**config.mk**
```make
export PLATFORM = ihp-sg13g2
export DESIGN_NAME = super_mux_pipe
export DESIGN_NICKNAME = d
export VERILOG_FILES = /design/src/rtl/super_mux_pipe.sv
export SDC_FILE = /design/constraint.sdc
export NUM_CORES = 1
export LEC_CHECK = 0
export BUFFER_PORTS_ARGS = -buffer_cell sg13g2_buf_2
export CORE_MARGIN = 20
export CORE_UTILIZATION = 35
export DETAILED_ROUTE_END_ITERATION = 6
export PLACE_DENSITY = 0.68
export SLEW_MARGIN = 5
export SYNTH_ARGS = -nofsm -noshare
export SYNTH_HDL_FRONTEND = slang
export SYNTH_SLANG_ARGS = --single-unit
```
**constraint.sdc**
```tcl
create_clock -name Clk -period 2.2 [get_ports Clk]
set_input_delay 0.44 -clock Clk [delete_from_list [all_inputs] [get_ports Clk]]
set_output_delay 0.44 -clock Clk [all_outputs]
set_load 0.005 [all_outputs]
```
**src/rtl/super_mux_pipe.sv**
```systemverilog
// super_mux_pipe: priority select of one regular source and CHANNELS override
// sources, followed by a STAGES-deep valid/ready pipeline with flush.
// OutSrc reports the winning source: 0 = regular, k+1 = override channel k.
// Optional sticky multi-select detector: define SUPER_MUX_ONEHOT_CHK_EN.
module super_mux_pipe #(
   parameter int WIDTH    = 32,
   parameter int CHANNELS = 4,
   parameter int STAGES   = 1
) (
   input  logic                      Clk,
   input  logic                      Rst_n,
   input  logic [WIDTH-1:0]          RegularData,
   input  logic [CHANNELS*WIDTH-1:0] SuperData,
   input  logic [CHANNELS-1:0]       SuperSel,
   input  logic                      InValid,
   output logic                      InReady,
   input  logic                      Flush,
   output logic [WIDTH-1:0]          Out,
   output logic [3:0]                OutSrc,
   output logic                      OutValid,
   input  logic                      OutReady
`ifdef SUPER_MUX_ONEHOT_CHK_EN
   ,
   output logic                      SelErr
`endif
);

   // OutSrc is 4 bits wide, so at most 15 override channels can be named.
   generate
      if (CHANNELS < 1 || CHANNELS > 15 || STAGES < 1 || STAGES > 4) begin : g_bad_param
         $error("super_mux_pipe: CHANNELS must be 1..15 and STAGES 1..4");
      end
   endgenerate

   logic [WIDTH-1:0]              sel_data;
   logic [3:0]                    sel_src;
   logic [STAGES:0]               go;
   logic                          acc;
   logic [STAGES-1:0]             vld_q, vld_d;
   logic [STAGES-1:0][WIDTH-1:0]  data_q, data_d;
   logic [STAGES-1:0][3:0]        src_q, src_d;

   // Lowest-index requesting channel wins; scan high to low so it lands last.
   always_comb begin
      sel_data = RegularData;
      sel_src  = 4'd0;
      for (int k = CHANNELS-1; k >= 0; k--) begin
         if (SuperSel[k]) begin
            sel_data = SuperData[k*WIDTH +: WIDTH];
            sel_src  = 4'(k+1);
         end
      end
   end

   // Ready chain: a stage moves when empty or when its successor moves.
   always_comb begin
      go         = '0;
      go[STAGES] = OutReady;
      for (int i = STAGES-1; i >= 0; i--) go[i] = !vld_q[i] || go[i+1];
   end

   assign InReady = Rst_n && !Flush && go[0];
   assign acc     = InValid && InReady;

   // Next state of the stage registers; flush only kills the valid bits.
   always_comb begin
      vld_d  = vld_q;
      data_d = data_q;
      src_d  = src_q;
      if (go[0]) begin
         vld_d[0]  = acc;
         data_d[0] = sel_data;
         src_d[0]  = sel_src;
      end
      for (int i = 1; i < STAGES; i++) begin
         if (go[i]) begin
            vld_d[i]  = vld_q[i-1];
            data_d[i] = data_q[i-1];
            src_d[i]  = src_q[i-1];
         end
      end
      if (Flush) vld_d = '0;
   end

   // Stage registers.
   always_ff @(posedge Clk or negedge Rst_n) begin
      if (!Rst_n) begin
         vld_q  <= '0;
         data_q <= '0;
         src_q  <= '0;
      end else begin
         vld_q  <= vld_d;
         data_q <= data_d;
         src_q  <= src_d;
      end
   end

   assign Out      = data_q[STAGES-1];
   assign OutSrc   = src_q[STAGES-1];
   assign OutValid = vld_q[STAGES-1];

`ifdef SUPER_MUX_ONEHOT_CHK_EN
   logic multi;
   logic err_q, err_d;

   assign multi = |(SuperSel & (SuperSel - CHANNELS'(1)));

   // Sticky error on any accepted multi-select beat; flush clears it.
   always_comb begin
      err_d = err_q;
      if (acc && multi) err_d = 1'b1;
      if (Flush)        err_d = 1'b0;
   end

   // Error flag register.
   always_ff @(posedge Clk or negedge Rst_n) begin
      if (!Rst_n) err_q <= 1'b0;
      else        err_q <= err_d;
   end

   assign SelErr = err_q;
`endif

endmodule

```
==> results of run 1 <==
## sequential cells by signal, indices dropped and copies added, names as in the netlist
name and flops:
Out 32, OutSrc 3, OutValid 1
## power by group through the flow
stage | clock [mW] | sequential, mW | combinational [mW]
global route | 0.350 | 0.977 | 0.400
global placement | 0 | 0.979 | 0.359
floorplan | 0 | 0.981 | 0.180
CTS | 0.322 | 0.973 | 0.367
finish | 0.314 | 0.972 | 0.364
detailed placement | 0 | 0.981 | 0.366
## synth_stat cells (2+ instances only)
cell type	count	share of area
nor2_2	2	0.0046
buf_2	10	0.019
inv_1	34	0.039
buf_16	2	0.019
a21oi_1	2	0.0039
nor2b_1	2	0.0039
nor3_1	3	0.0058
buf_8	5	0.025
dfrbpq_1	36	0.37
a22oi_1	27	0.062
mux2_1	59	0.23
buf_1	5	0.0077
a221oi_1	37	0.11
a21o_1	6	0.016
buf_4	5	0.015
nand2_1	33	0.051
## cell families (layout without fill, tap and decap cells)
group / count (synthesis) / count (layout)
AO/OA/AOI/OAI: 73 / 73
buffers and inverters: 61 / 294
multiplexers: 59 / 59
AND/OR/NAND/NOR: 43 / 43
flip-flops: 36 / 36
other: 1 / 1
## critical path: cells and delay by family
family / cells / cell delay [ns]
AND/OR/NAND/NOR: 2 / 0.34
buffers and inverters: 2 / 0.16
## worst min path at each step
stage	slack, ns	depth (start not counted)	from	to
finish	0.30	2	Out[25]$_DFFE_PN0P_	Out[25]$_DFFE_PN0P_
global route	0.31	2	Out[2]$_DFFE_PN0P_	Out[2]$_DFFE_PN0P_
CTS	0.30	2	Out[17]$_DFFE_PN0P_	Out[17]$_DFFE_PN0P_
detailed placement	0.29	2	Out[30]$_DFFE_PN0P_	Out[30]$_DFFE_PN0P_
global placement	0.28	2	OutSrc[2]$_DFFE_PN0P_	OutSrc[2]$_DFFE_PN0P_
floorplan	0.27	2	OutSrc[2]$_DFFE_PN0P_	OutSrc[2]$_DFFE_PN0P_
## final cells by class
type	count	area share
repair buffers	247	0.328
tie cells	1	0.00109
clock inverters	4	0.00328
clock buffers	9	0.0197
inverters	34	0.0279
flip-flops and latches	36	0.266
multi-input cells	175	0.354
## metal layers
| layer | GRT usage | up-vias |
|---|---|---|
| Metal5 | 0 | - |
| Metal4 | 0 | 0 |
| Metal3 | 0.137 | 49 |
| Metal1 | - | 1496 |
| Metal2 | 0.208 | 1285 |
## stage by stage
| step | hold slack, ns | total power, mW | instances | cell area [um^2] | setup WS (ns) |
|---|---|---|---|---|---|
| 6_report | 0.299 | 1.65 | 506 | 6630 | 0.824 |
| 4_1_cts | 0.302 | 1.66 | 506 | 6630 | 0.806 |
| 2_1_floorplan | 0.270 | 1.16 | 273 | 4710 | 0.955 |
| 3_3_place_gp | 0.278 | 1.34 | 493 | 6480 | 0.678 |
| 5_1_grt | 0.309 | 1.73 | 506 | 6630 | 0.744 |
| 3_5_place_dp | 0.288 | 1.35 | 493 | 6480 | 0.611 |
==> impl_metrics.ini, run 1 <==
[run_status]
status = finished clean

[worst_setup_path]
r2r_slack_ns = 0.95
critical_path_class = primary input to output pin
r2r_cells = 6
start_kind = primary input
crit_start = OutReady
end_kind = output pin
cp-endpoint = InReady
path_cells = buf_2 > nor2b_1 > nor3_1 > buf_2
cpPeakStageDelay_ns = 0.25
slowest_stage = nor2b_1
r2r_end = Out[20]$_DFFE_PN0P_
worst-path-max-fanout = 8
path_common_cell = buf_2
cp.arrival_ns = 0.94
r2r-start = OutValid$_DFFE_PN0P_
cp.required_ns = 1.76

[sta]
setup_viol = 0
tns_ns = 0
post-route-period-util = 0.625
fin_crit_ns = 1.38
worst_pin_slew_ns = 0.320
hold_viol = 0
slew_violations = 0
fmaxAchievable_mhz = 727
drv_fanout = 0
rsz0062_at_grt = no
slew_headroom = 0.872
finClkSkew_ns = 0.00625

[clock_network]
cts_buffers = 9
cts_tree = built
cts-resized-gates = 0
clkSinkCount = 36
cts_setup_buffers = 0
cts_hold_buf = 0
cts.htree.levels = 3
clk_path_buf_depth = 2
clk_latency_ns = 0.22
cts_root_buf = buf_4
clkTransAtPathRegs_ns = 0.04

[placed_design]
routabilityCongestion = 0.605
dp_hpwl_um = 13500
port_buffers = 205

[drt]
wl_per_cell_um = 30.5
route.detailed.drc = 0
top_layer = Metal4
detail-route-antenna-nets = 0
vias = 2830
drt-pass1-iter-count = 4
routedLengthmetal2_um = 8230
drt_iter0_markers = 165
drt_wl_total_um = 15400
vias_per_cell = 5.59
wl_metal3_um = 7030
route.metal4.wl_um = 183

[pwr]
p_comb_frac = 0.221
swShare = 0.199
ir_drop_mv = 4.88
p_sw_mw = 0.329
p_int_mw = 1.32
power.density_mw_per_mm2 = 249
pwr-share-seq = 0.589
clkPwrFrac = 0.190
p_leak_nw = 417

[finish]
multiInputGateArea_mm2 = 0.00234
area_growth_pct = 40.8
finish.utilization = 0.523
n_antenna_cell = 0
layout_commonest_cell = buf_2
n_fill_cell = 761
regArea_mm2 = 0.00176
final_cell_mix = buf_2, mux2_1, inv_1, buf_1, a221oi_1
drive_above_1_share = 0.437
nNetsFinal = 673

[logic_synthesis]
yosysUniqueCellTypes = 21
synth_compound_area_frac = 0.198
ys.flop_type = dfrbpq_1
netlist_area_mm2 = 0.00471
synth_warnings = 1
yosys.area_share.simple = 0.0721
netlist_instances = 273
synth_comb_area_leader = multiplexers
synth_xor_area_frac = 0
syn_avg_cell_area_um2 = 17.2
ys_seq_area_frac = 0.375
syn_nets = 442
synth-seq-cells = 36
synth_mux_area_frac = 0.227

[floorplanning]
tapCellCount = 0
start_util = 0.371
core_area_mm2 = 0.0127
dieArea_mm2 = 0.0243
die_h_um = 156
fp-row-count = 29
dieWidth_um = 156
io_pins = 207

[worst_hold_path]
hold_class = flop to flop

[global_route]
grt_pass1_wl_um = 22300
grt_use_total = 0.0843
antenna_found_initial = 0
grt_pass1_vias = 3127
overflow = 0
grt_start_max_net_pins = 9

[flow_run]
maxCapViolCount = 0
No activity file was read; power rests on OpenSTA's default activity.
==> run 2: changes to the inputs <==
- PLACE_DENSITY: 0.68 -> 0.7
- clock period: 2.2 -> 1.1 ns (I/O delays scaled with it)
==> impl_metrics.ini, run 2 (synthesized netlist as in run 1, its figures left out) <==
[floorplanning]
die_h_um = 156
io_pins = 207
core_area_mm2 = 0.0127
dieArea_mm2 = 0.0243
dieWidth_um = 156
fp-row-count = 29
tapCellCount = 0
start_util = 0.371

[sta]
slew_violations = 0
fin_ws_ns = 0.0912
drv_fanout = 0
finClkSkew_ns = 0.00242
hold_viol = 0
post-route-period-util = 0.917
fin_crit_ns = 1.01
slew_headroom = 0.906
setup_viol = 0
rsz0062_at_grt = no
fmaxAchievable_mhz = 991
tns_ns = 0
worst_pin_slew_ns = 0.237

[drt]
vias = 2800
wl_per_cell_um = 30.6
vias_per_cell = 5.49
detail-route-antenna-nets = 0
drt_iter0_markers = 129
drt_wl_total_um = 15600
drt-pass1-iter-count = 4
route.detailed.drc = 0

[placed_design]
port_buffers = 205
dp_hpwl_um = 13700
routabilityCongestion = 0.594
dp_slack_ns = 0.0410

[worst_hold_path]
min_from = Flush
hold_class = primary input to flop
hold_end = OutValid$_DFFE_PN0P_
hold_depth = 2

[global_route]
grt_pass1_wl_um = 22400
grt_start_max_net_pins = 9
antenna_found_initial = 0
grt_pass1_vias = 3061
overflow = 0
grt_use_total = 0.0844

[finish]
drive_above_1_share = 0.473
final_cell_mix = buf_2, mux2_1, inv_1
area_growth_pct = 44.6
n_fill_cell = 745
layout_commonest_cell = buf_2
n_antenna_cell = 0
nNetsFinal = 677
finish.utilization = 0.537
largest_reg_flops = 32

[worst_setup_path]
path_cells = nor2b_1 > buf_4 > nor3_1 > buf_2
critical_path_class = flop to output pin
r2r_cells = 5
critPathBufInv = 2
r2r_end = Out[4]$_DFFE_PN0P_
cp.required_ns = 0.88
slowest_stage = dfrbpq_1
start_kind = flop
r2r_slack_ns = 0.15
r2r-start = OutValid$_DFFE_PN0P_
end_kind = output pin
worst-path-max-fanout = 8
crit_family = buffers and inverters
cpPeakStageDelay_ns = 0.19
cp.arrival_ns = 0.79

[clock_network]
cts_hold_buf = 0
clk_latency_ns = 0.22
cts_root_buf = buf_4
clkTransAtPathRegs_ns = 0.04
cts_buffers = 9
clkSinkCount = 36
cts_tree = built
clk_path_buf_depth = 2
cts.htree.levels = 3

[pwr]
clkPwrFrac = 0.188
p_comb_frac = 0.229
p_leak_nw = 410
power.density_mw_per_mm2 = 490
swShare = 0.199
pwr-share-seq = 0.583
p_sw_mw = 0.665
ir_drop_mv = 6.94
p_int_mw = 2.67

[run_status]
status = finished clean

[flow_run]
maxCapViolCount = 0
run 2: cell count changes in the layout (fill, tap and decap cells not counted), sizes merged:
| cell | delta |
|---|---|
| buf | +4 |
run 2: worst max-delay path by stage:
stage / startpoint / endpoint / cells after the start
2_1_floorplan: SuperSel[3] / Out[14]$_DFFE_PN0P_ / 6
3_3_place_gp: SuperSel[1] / Out[10]$_DFFE_PN0P_ / 6
3_5_place_dp: SuperSel[1] / Out[4]$_DFFE_PN0P_ / 6
4_1_cts: OutValid$_DFFE_PN0P_ / InReady / 4
5_1_grt: OutValid$_DFFE_PN0P_ / InReady / 4
6_report: OutValid$_DFFE_PN0P_ / InReady / 4
run 2: what timing repair did:
| action | CTS | global route |
|---|---|---|
| setup buffers | 0 | 0 |
| endpoints found under the setup margin | 0 | 1 |
| gates resized for setup | 0 | 1 |
run 2: worst reg2reg max path, delay by kind of cell, from the launching register on:
kind / cells / stage delay, ns
flip-flops: 1 / 0.19
buffers and inverters: 2 / 0.32
AND/OR/NAND/NOR: 1 / 0.12
AO/OA/AOI/OAI: 2 / 0.19
run 2: routing by layer:
metal / GRT usage / vias up / routed length [um]
Metal1: - / 1505 / -
Metal2: 0.216 / 1252 / 8610
Metal3: 0.132 / 43 / 6730
Metal4: 0 / 0 / 257
Metal5: 0 / - / 0
run 2: final cells by class:
cell class | instances | area, um^2 | share of cell area
repair buffers | 251 | 2360 | 0.346
inverters | 34 | 185 | 0.0272
multi-input cells | 175 | 2340 | 0.344
tie cells | 1 | 7.26 | 0.00107
flip-flops and latches | 36 | 1760 | 0.259
clock inverters | 4 | 21.8 | 0.00320
clock buffers | 9 | 131 | 0.0192
run 2: power by group through the flow:
stage	combinational, mW	clock (mW)	sequential, mW
after floorplan	0.360	0	1.96
after global placement	0.746	0	1.96
after detailed placement	0.764	0	1.96
after CTS	0.766	0.644	1.95
after global routing	0.833	0.693	1.95
final	0.764	0.629	1.94
run 2: stage by stage:
step | total power [mW] | hold slack (ns) | instances | cell area [um^2]
2_1_floorplan | 2.32 | 0.270 | 273 | 4710
3_3_place_gp | 2.71 | 0.272 | 497 | 6650
3_5_place_dp | 2.73 | 0.282 | 497 | 6650
4_1_cts | 3.36 | 0.110 | 510 | 6800
5_1_grt | 3.48 | 0.0984 | 510 | 6810
6_report | 3.34 | 0.122 | 510 | 6810
==> run 3: changes to the inputs <==
- GPL_TIMING_DRIVEN: default -> 0
==> impl_metrics.ini, run 3 (synthesized netlist as in run 1, its figures left out) <==
[run_status]
status = finished clean

[worst_setup_path]
cpPeakStageDelay_ns = 0.13
cp.required_ns = 1.20
slowest_stage = nor2b_1
r2r-start = OutValid$_DFFE_PN0P_
cp.arrival_ns = 1.18
crit_family = buffers and inverters
worst-path-max-fanout = 8
critical_path_class = primary input to flop
r2r_cells = 6
start_kind = primary input
r2r_slack_ns = 0.08
r2r_end = Out[15]$_DFFE_PN0P_
end_kind = flop
path_cells = buf_8 > buf_2 > nor2b_1 > buf_4 > buf_4 > buf_8 > buf_2 > a221oi_1 > a22oi_1
critPathBufInv = 6

[worst_hold_path]
hold_depth = 2
hold_class = primary input to flop
min_from = Flush
hold_end = OutValid$_DFFE_PN0P_

[global_route]
grt_pass1_wl_um = 24500
grt_use_total = 0.0933
use_metal4 = 0.00171
antenna_found_initial = 0
grt_start_max_net_pins = 9
use_metal3 = 0.148
overflow = 0
top_usage_layer = Metal2
grt_pass1_vias = 3341
grt_use_metal2 = 0.234

[sta]
fin_crit_ns = 1.08
rsz0062_at_grt = yes
post-route-period-util = 0.983
worst_pin_slew_ns = 0.280
tns_ns = 0
slew_headroom = 0.888
slew_violations = 0
drv_fanout = 0
finClkSkew_ns = 0.00556
setup_viol = 0
fmaxAchievable_mhz = 925
hold_viol = 0
fin_ws_ns = 0.0192

[finish]
stdcell_area_mm2 = 0.00706
final_cell_mix = buf_2, mux2_1, inv_1
area_growth_pct = 49.9
nNetsFinal = 690
largest_reg_flops = 32
drive_above_1_share = 0.486
layout_commonest_cell = buf_2
fin_cells = 523
n_antenna_cell = 0

[clock_network]
cts_tree = built
clk_latency_ns = 0.23
cts_buffers = 9
cts_root_buf = buf_4
cts.htree.levels = 3
clk_path_buf_depth = 2
cts_hold_buf = 0
clkSinkCount = 36
clkTransAtPathRegs_ns = 0.04

[floorplanning]
start_util = 0.371
tapCellCount = 0
core_area_mm2 = 0.0127
io_pins = 207
dieArea_mm2 = 0.0243
fp-row-count = 29
die_h_um = 156
dieWidth_um = 156

[placed_design]
routabilityCongestion = 0.595
dp_hpwl_um = 14600
port_buffers = 202
dp_slack_ns = -0.508
placed_cell_area_mm2 = 0.00677
dp_cells = 506

[drt]
drt_wl_total_um = 16900
drt-pass1-iter-count = 5
vias_per_cell = 5.64
wl_per_cell_um = 32.4
vias = 2949
drt_iter0_markers = 157
detail-route-antenna-nets = 0
route.detailed.drc = 0

[flow_run]
maxCapViolCount = 0

[pwr]
power.density_mw_per_mm2 = 480
p_leak_nw = 398
ir_drop_mv = 12.0
run 3: cell types whose count changed in the layout (fill, tap and decap cells not counted), sizes merged:
cell / previous run / this run
buf: 260 / 273
run 3: layout make-up:
cell class	count	area [um^2]
Buffer	25	428
Clock buffer	9	131
Clock inverter	4	21.8
Fill cell	743	5620
Inverter	34	185
Multi-Input combinational cell	175	2360
Sequential cell	36	1760
Tie cell	1	7.26
Timing Repair Buffer	239	2170
run 3: layer usage:
metal   share of wire  vias to the layer above  wire length [um]
Metal1              -                     1533                 -
Metal2           0.53                     1358              9030
Metal3           0.44                       58              7490
Metal4          0.025                        0               416
Metal5              0                        -                 0
run 3: stage by stage:
stage          total power [mW]  hold slack (ns)   util
2_1_floorplan              2.32            0.270      -
3_3_place_gp               2.71            0.274  0.516
3_5_place_dp               2.75            0.280  0.534
4_1_cts                    3.41            0.107  0.558
5_1_grt                    3.53            0.106  0.557
6_report                   3.39            0.127  0.557
run 3: worst max path at each step:
stage | start | to | cells after the start
2_1_floorplan | SuperSel[3] | Out[14]$_DFFE_PN0P_ | 6
5_1_grt | OutValid$_DFFE_PN0P_ | InReady | 4
4_1_cts | OutValid$_DFFE_PN0P_ | InReady | 6
6_report | SuperSel[1] | Out[15]$_DFFE_PN0P_ | 9
3_5_place_dp | SuperSel[1] | Out[15]$_DFFE_PN0P_ | 9
3_3_place_gp | Rst_n | InReady | 4
run 3: power by group:
group	internal, mW	switching (mW)
combinational	0.484	0.326
sequential	1.90	0.0396
clock	0.311	0.325
run 3: repair_timing:
item / CTS / global route
resized for setup: 23 / 12
endpoints found under the setup margin: 36 / 28
setup buffers: 5 / 5
pin swaps: 0 / 4
